--- src/rtl/instr_loader_pkg.sv ---
// ----------------------------------------------------------------------------
// instr_loader_pkg
// Shared definitions for the instruction loader:
//   LDR_DEPTH_DEFAULT : default instruction memory depth in 32-bit words
//   LDR_NOP_WORD      : word presented to the core when no instruction is valid
//   ldr_state_e       : loader state encoding (LOAD, RUN, OVF)
//   pack_word()       : merges the held lanes with the incoming byte
// ----------------------------------------------------------------------------
package instr_loader_pkg;

    localparam int unsigned LDR_DEPTH_DEFAULT = 64;
    localparam logic [31:0] LDR_NOP_WORD      = 32'h0000_0013;

    typedef enum logic [1:0] {
        ST_LOAD = 2'd0,
        ST_RUN  = 2'd1,
        ST_OVF  = 2'd2
    } ldr_state_e;

    // Places byte b into lane 'lane' on top of the lanes already held.
    // Lanes above 'lane' come out as zero, which gives the zero padding
    // needed when the program ends part-way through a word.
    function automatic logic [31:0] pack_word(input logic [1:0]  lane,
                                              input logic [23:0] held,
                                              input logic [7:0]  b);
        logic [31:0] w;
        w = 32'h0;
        case (lane)
            2'd0:    w = {24'h0, b};
            2'd1:    w = {16'h0, b, held[7:0]};
            2'd2:    w = {8'h0,  b, held[15:0]};
            default: w = {b, held[23:0]};
        endcase
        return w;
    endfunction

endpackage

--- src/rtl/instr_mem.sv ---
// ----------------------------------------------------------------------------
// instr_mem
// Instruction storage: one synchronous write port, one asynchronous read
// port, no reset (contents are undefined until written).
// Ports:
//   clk    : write clock, rising edge
//   we     : write enable
//   waddr  : write word address
//   wdata  : write data
//   raddr  : read word address
//   rdata  : read data, combinational from raddr
// ----------------------------------------------------------------------------
module instr_mem #(
    parameter int unsigned DEPTH = 64,
    parameter int unsigned AW    = $clog2(DEPTH)
) (
    input  logic          clk,
    input  logic          we,
    input  logic [AW-1:0] waddr,
    input  logic [31:0]   wdata,
    input  logic [AW-1:0] raddr,
    output logic [31:0]   rdata
);

    logic [31:0] mem [DEPTH];

    always_ff @(posedge clk) begin
        if (we) begin
            mem[waddr] <= wdata;
        end
    end

    assign rdata = mem[raddr];

endmodule

--- src/rtl/instr_loader.sv ---
// ----------------------------------------------------------------------------
// instr_loader
// Receives a program as a little-endian byte stream, assembles it into
// 32-bit words in instr_mem, then serves instructions to a single-cycle core
// through a zero-latency read path.
// Ports:
//   clk          : sole clock, rising edge
//   rst          : asynchronous, active-low reset
//   s_valid      : program byte valid
//   s_data       : program byte
//   s_last       : final byte of the program
//   s_ready      : a byte is accepted this cycle (high only in LOAD)
//   reload       : discard the program and restart loading
//   pc_address   : byte address from the core's PC
//   instr        : instruction for the core (NOP_WORD when none is valid)
//   core_run     : registered, high only in RUN
//   word_count   : number of words loaded
//   err_overflow : program exceeded DEPTH words
// ----------------------------------------------------------------------------
module instr_loader
    import instr_loader_pkg::*;
#(
    parameter int unsigned DEPTH    = LDR_DEPTH_DEFAULT,
    parameter logic [31:0] NOP_WORD = LDR_NOP_WORD,
    localparam int unsigned AW      = $clog2(DEPTH)
) (
    input  logic          clk,
    input  logic          rst,
    input  logic          s_valid,
    input  logic [7:0]    s_data,
    input  logic          s_last,
    output logic          s_ready,
    input  logic          reload,
    input  logic [31:0]   pc_address,
    output logic [31:0]   instr,
    output logic          core_run,
    output logic [AW:0]   word_count,
    output logic          err_overflow
);

    localparam logic [AW:0] FULL_COUNT = (AW + 1)'(DEPTH);

    ldr_state_e  state_q, state_d;
    logic [1:0]  lane_q, lane_d;
    logic [23:0] asm_q, asm_d;
    // word_count_q doubles as the write pointer: every written word bumps both.
    logic [AW:0] word_count_q, word_count_d;
    logic        err_q, err_d;
    logic        core_run_q, core_run_d;

    logic        accept;
    logic        full;
    logic        mem_we;
    logic [31:0] mem_wdata;
    logic [31:0] mem_rdata;
    logic [AW-1:0] rd_idx;
    logic        pc_high_set;
    logic        rd_valid;
    logic        unused_pc_bits;

    assign s_ready = (state_q == ST_LOAD);
    assign accept  = s_valid && s_ready;
    assign full    = (word_count_q == FULL_COUNT);

    always_comb begin
        state_d      = state_q;
        lane_d       = lane_q;
        asm_d        = asm_q;
        word_count_d = word_count_q;
        err_d        = err_q;
        core_run_d   = core_run_q;
        mem_we       = 1'b0;
        mem_wdata    = pack_word(lane_q, asm_q, s_data);

        if (reload) begin
            // reload wins over any byte offered in the same cycle.
            state_d      = ST_LOAD;
            lane_d       = 2'd0;
            word_count_d = '0;
            err_d        = 1'b0;
            core_run_d   = 1'b0;
        end else begin
            case (state_q)
                ST_LOAD: begin
                    if (full) begin
                        // Memory filled by a word whose last byte was not
                        // s_last: the program cannot fit, so the following
                        // edge always lands in OVF.
                        state_d    = ST_OVF;
                        err_d      = 1'b1;
                        core_run_d = 1'b0;
                    end else if (accept) begin
                        if (s_last || (lane_q == 2'd3)) begin
                            mem_we       = 1'b1;
                            word_count_d = word_count_q + 1'b1;
                            lane_d       = 2'd0;
                            if (s_last) begin
                                state_d    = ST_RUN;
                                core_run_d = 1'b1;
                            end
                        end else begin
                            asm_d  = mem_wdata[23:0];
                            lane_d = lane_q + 2'd1;
                        end
                    end
                end
                ST_RUN: begin
                    core_run_d = 1'b1;
                end
                ST_OVF: begin
                    core_run_d = 1'b0;
                    err_d      = 1'b1;
                end
                default: begin
                    state_d    = ST_LOAD;
                    lane_d     = 2'd0;
                    core_run_d = 1'b0;
                end
            endcase
        end
    end

    always_ff @(posedge clk or negedge rst) begin
        if (!rst) begin
            state_q      <= ST_LOAD;
            lane_q       <= 2'd0;
            word_count_q <= '0;
            err_q        <= 1'b0;
            core_run_q   <= 1'b0;
        end else begin
            state_q      <= state_d;
            lane_q       <= lane_d;
            word_count_q <= word_count_d;
            err_q        <= err_d;
            core_run_q   <= core_run_d;
        end
    end

    // Assembly lanes are pure data; lane_q alone says which bytes are live.
    always_ff @(posedge clk) begin
        asm_q <= asm_d;
    end

    instr_mem #(
        .DEPTH (DEPTH),
        .AW    (AW)
    ) u_mem (
        .clk   (clk),
        .we    (mem_we),
        .waddr (word_count_q[AW-1:0]),
        .wdata (mem_wdata),
        .raddr (rd_idx),
        .rdata (mem_rdata)
    );

    // Byte offset bits of the PC do not select anything.
    assign unused_pc_bits = ^pc_address[1:0];
    assign rd_idx         = pc_address[AW+1:2];
    assign pc_high_set    = |pc_address[31:AW+2];
    assign rd_valid       = (state_q == ST_RUN) && !pc_high_set &&
                            ({1'b0, rd_idx} < word_count_q);
    assign instr          = rd_valid ? mem_rdata : NOP_WORD;

    assign core_run     = core_run_q;
    assign word_count   = word_count_q;
    assign err_overflow = err_q;

endmodule

--- config.mk ---
export PLATFORM = asap7
export DESIGN_NAME = instr_loader
export DESIGN_NICKNAME = d
export VERILOG_FILES = /design/src/rtl/instr_loader_pkg.sv /design/src/rtl/instr_mem.sv /design/src/rtl/instr_loader.sv
export SDC_FILE = /design/constraint.sdc
export NUM_CORES = 2
export LEC_CHECK = 0
export BUFFER_PORTS_ARGS = -buffer_cell BUFx2_ASAP7_75t_R
export CAP_MARGIN = 25
export CORE_UTILIZATION = 25
export CORNER = BC
export DETAILED_ROUTE_END_ITERATION = 10
export PLACE_DENSITY = 0.41
export SKIP_LAST_GASP = 1
export SLEW_MARGIN = 25
export SYNTH_ARGS = -nofsm -noshare
export SYNTH_HDL_FRONTEND = slang
export SYNTH_HIERARCHICAL = 1
export SYNTH_MINIMUM_KEEP_SIZE = 0
export SYNTH_SLANG_ARGS = --single-unit
--- constraint.sdc ---
# times in ps, capacitances in fF
create_clock -name clk -period 340 [get_ports clk]
set_input_delay 68 -clock clk [delete_from_list [all_inputs] [get_ports clk]]
set_output_delay 68 -clock clk [all_outputs]
set_load 10 [all_outputs]
# Word-level counts from Yosys, hierarchy flattened
# Memories as Yosys holds them, arrays and structs flattened.
# Cells that the tools add are included.
[op_classes]
muxes = 34
eq_ne = 14
bitwise_logic = 3
n_lt_le_gt_ge = 1
n_reduce_logical = 19
addsub = 2
[ops]
columns = ["cell", "n"]
rows = [
  ["one-hot mux 32 bit (3 select lines)", 1],
  ["2-to-1 mux 7 bit", 5],
  ["2-to-1 mux 32 bit", 1],
  ["OR reduction 24 bit", 1],
  ["2-to-1 mux 2 bit", 9],
  ["2-to-1 mux 1 bit", 14],
  ["!= test 4 x 1 -> 1 bit (second input constant)", 2],
  ["one-hot mux 2 bit (2 select lines)", 2],
  ["AND reduction 4 bit", 2],
  ["adder 7 x 1 -> 7 bit (second input constant)", 1],
  ["equality test 7 bit (second input constant)", 1],
  ["less-than comparator 6 x 7 -> 1 bit", 1],
  ["equality test 2 bit (second input constant)", 3],
  ["!= test 3 x 1 -> 1 bit (second input constant)", 2],
  ["AND reduction 3 bit", 2],
  ["nonzero test 2 bit", 3],
  ["AND reduction 5 bit", 1],
  ["equality test 2 x 1 -> 1 bit (second input constant)", 2],
  ["logical NOT 2 bit", 2],
  ["!= test 4 x 2 -> 1 bit (second input constant)", 1],
  ["one-hot mux 1 bit (2 select lines)", 2],
  ["logical AND 1 bit", 3],
  ["!= test 3 bit (second input constant)", 1],
  ["inverter 1 bit", 3],
  ["8 further kinds", 8],
]
[word_totals]
word_cells = 80
mem_bits_rw = 2048
n_memories = 1
regBits = 37
[memory_table]
columns = ["name", "words", "width", "rd", "rd_ports_with_merged_regs", "write_ports", "line_no", "rtl"]
rows = [
  ["u_mem.mem", 64, 32, 1, 0, 1, "instr_mem.sv:25", "logic [31:0] mem [DEPTH];"],
]

# Depth between registers and ports, before layout
[logic_depth]
ltp_word = 9
ltp_mapped = 14
ltp_nobuf = 9

# Cells and area by module
# The synthesis kept the hierarchy.
[modules_own_cells]
columns = ["mod", "area_per_inst_um2", "cells_per_inst", "instances"]
rows = [
  ["instr_mem", 1356.144, 10688, 1],
  ["instr_loader", 40.372, 329, 1],
]

# Worst setup path after synthesis
# No wires, ideal clock.
[synth_path]
kind = "reg2reg"
start = "register word_count_q[6], in the netlist word_count[6]"
end = "memory u_mem.mem[60][16]"
setup_time_ps = 7.8
t_required_ps = 332.2
stages_incl_launch_ff = 14
arrival_ps = 343.8
synth_period_minus_slack_ps = 351.6
setup_slack_ps = -11.6
cell_sequence = "DFFASRHQNx1 > INVx1 > AND5x2 > BUFx6f > OR3x1 > INVx1 > BUFx2 > AND2x2 > AND3x1 > AND4x1 > BUFx2 > BUFx2 > NOR2x1 > AO21x1"
[synth_between]
elab_chain_len = 6
[synth_rtl]
columns = ["item", "line_no", "rtl"]
rows = [
  ["start: declaration", "instr_loader.sv:47", "logic [AW:0] word_count_q, word_count_d;"],
  ["start signal: assignment", "instr_loader.sv:133", "word_count_q <= word_count_d;"],
  ["equality test 7 bit", "instr_loader.sv:63", "assign full = (word_count_q == FULL_COUNT);"],
  ["2-to-1 mux 1 bit", "instr_loader.sv:85", "if (full) begin"],
  ["2-to-1 mux 1 bit", "instr_loader.sv:83", "case (state_q)"],
  ["2-to-1 mux 1 bit", "instr_loader.sv:75", "if (reload) begin"],
  ["via mem_we", "instr_loader.sv:53", "logic mem_we;"],
  ["2-to-1 mux 1 bit", "instr_mem.sv:28", "if (we) begin"],
  ["2-to-1 mux 1 bit (not written as such)", "instr_mem.sv:29", "mem[waddr] <= wdata;"],
  ["end: declaration", "instr_mem.sv:25", ""],
]
# The timed path passes the listed nets, and every way through them passes these cells.

# Worst setup path after layout
[layout_path]
start = "input port pc_address[2]"
end = "output port instr[19]"
[layout_between]
elab_cells_between_ends = 4
cone_classes = "order compare (1); mux (1); reduce/logical (1); memory (1)"
[layout_rtl]
columns = ["item", "line_no", "rtl"]
rows = [
  ["start: declaration", "instr_loader.sv:34", "input logic [31:0] pc_address,"],
  ["memory read (64 x 32 bit)", "--", ""],
  ["via mem_rdata[19]", "instr_loader.sv:55", "logic [31:0] mem_rdata;"],
  ["2-to-1 mux 32 bit", "instr_loader.sv:162", "assign instr = rd_valid ? mem_rdata : NOP_WORD;"],
  ["end: declaration", "instr_loader.sv:35", "output logic [31:0] instr,"],
]
# The timed path passes the listed nets, and every way through them passes these cells.

==> summary.txt <==
Detailed routing
  – WL per Instance: 3.90 µm
  – Drt total wl: 47,800 µm
  – Vias: 102,000
  – Vias/cell: 8.29
  – Post-route ant nets: 0
  – Drt initial violations: 2,434
  – DRC errors left: 0
  – Pre-antenna DRT Iters: 5

Clock tree
  – Clk buf depth: 4
  – H-tree Lvls: 3
  – CTS buffer count: 119
  – CTS tree: built
  – CTS Sinks: 2,085
  – Root buffer cell: BUFx16f
  – Clock slew at reported path FFs: 13 ps
  – Worst-Skew Late Latency: 111 ps

Placed design
  – PortBufs: 84
  – Post-detail-place hpwl: 33,100 µm
  – RD Place Congestion: 0.608

Worst setup path
  – Critical Path RT: 272 ps
  – Crit-path max cell delay: 40 ps
  – Reg2Reg Setup Slack: 0.5 ps
  – Reg-to-Reg Start: state_q[0]
  – Launching element type of the critical path: primary input
  – WS Path Type: primary input to output pin
  – Critical path arrival: 363 ps
  – Most common cell on crit path: BUFx12f
  – Crit path from: pc_address[2]
  – Critical path endpoint category: output pin
  – CP Max Fanout: 23
  – Slowest-stage cell, CP: OR5x1
  – Critical-path cell list: BUFx12f -> BUFx6f -> BUFx12f -> BUFx12f -> OR2x2 -> OA211x2 -> AOI211x1 -> OR5x1 -> AO32x1 -> OA211x2 -> AND3x4 -> BUFx6f

Yosys
  – Top-area cell type share of the netlist area: 43.3%
  – Post-synthesis cell count: 11,000
  – Synth Flop Type: DFFHQNx1
  – Synthesized cell area: 0.00140 mm²
  – Synth warnings: 33
  – Post-synth top cells: AO21x1, NOR2x1, DFFHQNx1
  – FF+latch count, synth: 2,085
  – Register area share after synthesis: 43.6%
  – Synth Area per Inst: 0.127 µm²
  – Count leader, synth: AO21x1
  – Synth area leader: DFFHQNx1
  – Ys async rst share: 0.624%
  – Netlist cell types: 48
  – Ranking of synthesized cells by area: DFFHQNx1, AO21x1, NOR2x1

Timing
  – FMAX: 2320 MHz
  – TNS Setup: -2580 ps
  – Max_slew headroom: 32.6%
  – RSZ-0062 raised after global routing: yes
  – Setup skew after layout: 16.0 ps
  – Setup WS post-layout: -91.5 ps
  – Slew @ Worst Pin: 216 ps
  – Fin. max-slew vios: 0
  – Crit path time final: 431 ps
  – Tcrit/Tclk final: 127%
  – Finish-stage setup viols: 32
  – Fin. Hold Viols: 0
  – Hold WS: 27.7 ps

Floorplan
  – Ports: 87
  – Die footprint: 0.00589 mm²
  – Effective utilization at floorplan: 25.1%
  – Die Span Y: 76.7 µm
  – Row cnt: 276
  – Core area: 0.00557 mm²
  – Die X: 76.7 µm

Global route
  – Global-route wire length before repair: 63,000 µm
  – Largest net degree at the start of global routing: 64
  – Total GRT Usage: 9.13%
  – Final global-route overflow total: 0
  – Vias in the first global route: 85,100

Power
  – NetSw: 4.92 mW
  – Pwr/cell area: 13,400 mW/mm²
  – Clk network pwr share: 44.4%
  – Max rail drop VDD: 0.00760 V
  – Cell Int Power: 16.2 mW
  – Sw Share: 23.3%
  – Flop pwr share: 45.5%
  – Gate power share: 10.1%
  – LEAKAGE: 1080 nW

Final layout
  – Layout Nets: 11,400
  – Register area: 609 µm²
  – Multi-input gate area: 676 µm²
  – Area grow syn2layout: 12.4%
  – N_diodes: 0
  – Filler cell count: 23,900
  – Share of layout cells above drive strength 1: 25.9%

Outcome
  – Outcome: complete, but fails checks
  – Failing checks: negative setup slack

Worst hold path
  – Hold crit path type: primary input to flip-flop
  – Hold_sp: s_data[3]

Run
  – Max Cap Viol: 0
## final timing paths
path / end / cells past startpoint
worst max-delay path: instr[19] / 12
worst min-delay path: u_mem/mem[54][27] / 4
worst max register to register: u_mem/mem[21][24] / 13
worst min register to register: asm_q[23] / 2
max in group asynchronous: word_count[4] / 8
min in group asynchronous: core_run / 8
## cell type report
class                   instances  area share [%]
well taps                     830            1.54
clock buffers                 186            4.12
multi-input cells            7108            43.1
flip-flops and latches       2085            38.8
tie cells                      13          0.0362
repair inverters                2          0.0149
inverters                     736            2.08
repair buffers               1284            10.1
clock inverters                30           0.234
## layer usage
metal  wire, µm  vias to the layer above  track usage, %
M3        22700                     4955            18.5
M4         3510                      341            2.04
M7            0                        -               0
M1            -                    37300               -
M2        21100                    59200            22.9
M5          537                        4           0.783
M6           15                        0               0
## cell usage in the layout, fill, tap and decap left out, drive strengths merged, types with 3 or more instances in the layout
cell          n
AND5          4
OA33         24
AND4         15
NOR3          3
AOI21        58
AO221        15
OA211       834
AO33         37
AO21       2237
AO31          8
OA21         88
NAND3         3
OR2         138
AOI211      110
NOR2       2083
NAND2       830
AND2        224
OAI21        22
CKINVDC       4
OA22          3
AO32          8
DFFASRHQN    13
OR3          44
OR5          34
BUF        1470
INV         764
AND3         78
TIEHI        13
DFFHQN     2072
OA222         6
OR4         195
## critical path, delay by kind of cell
family / cells / cell delay [ps]
buffers and inverters: 5 / 89
AOI/OAI and AO/OA: 4 / 84
and+or+nand+nor: 3 / 77
## per-stage QoR
stage / cells / power [mW] / worst slack (ps) / instance area [µm²] / util, %
floorplan: 11000 / 11.4 / 0.155 / 1400 / -
global placement: 11900 / 11.9 / -105 / 1470 / 26.3
detailed placement: 11900 / 11.9 / -102 / 1470 / 26.4
CTS: 12200 / 21.1 / -107 / 1550 / 27.8
global route: 12300 / 21.5 / -96.0 / 1570 / 28.2
finish: 12300 / 21.1 / -91.5 / 1570 / 28.2
## cells by family (layout without fill, tap and decap cells)
group                    after synthesis  after routing  synth area share [%]
AND/OR/NAND/NOR                     3649           3651                  23.2
AO/OA/AOI/OAI                       3455           3455                  24.8
flip-flops                          2085           2085                  43.6
buffers and inverters               1825           2238                  8.30
adder cells (fa/ha/maj)                1              1               0.00940
other                                  1             13               0.00313
XOR/XNOR                               1              1                0.0115
## power by group through the flow
| stage | sequential [mW] | clock (mW) | combinational (mW) |
|---|---|---|---|
| 6_report | 9.60 | 9.35 | 2.13 |
| 5_1_grt | 9.59 | 9.70 | 2.21 |
| 4_1_cts | 9.61 | 9.45 | 2.03 |
| 3_5_place_dp | 9.94 | 0 | 1.99 |
| 3_3_place_gp | 9.94 | 0 | 1.99 |
| 2_1_floorplan | 9.92 | 0 | 1.46 |
## state kept, by name, summed over array words and instances, names as in the netlist
name,count
core_run,1
state_q,2
u_mem/mem,2048
err_overflow,1
asm_q,24
word_count,7
lane_q,2
## timing repair
item	4_1_cts	5_1_grt
hold buffers	29	0
endpoints found under the hold margin	65	0
setup buffers	25	81
pin swaps	33	95
gates cloned	5	28
gates resized for setup	184	224
setup endpoints to repair	38	41
Power figures use the tool's default switching activity.
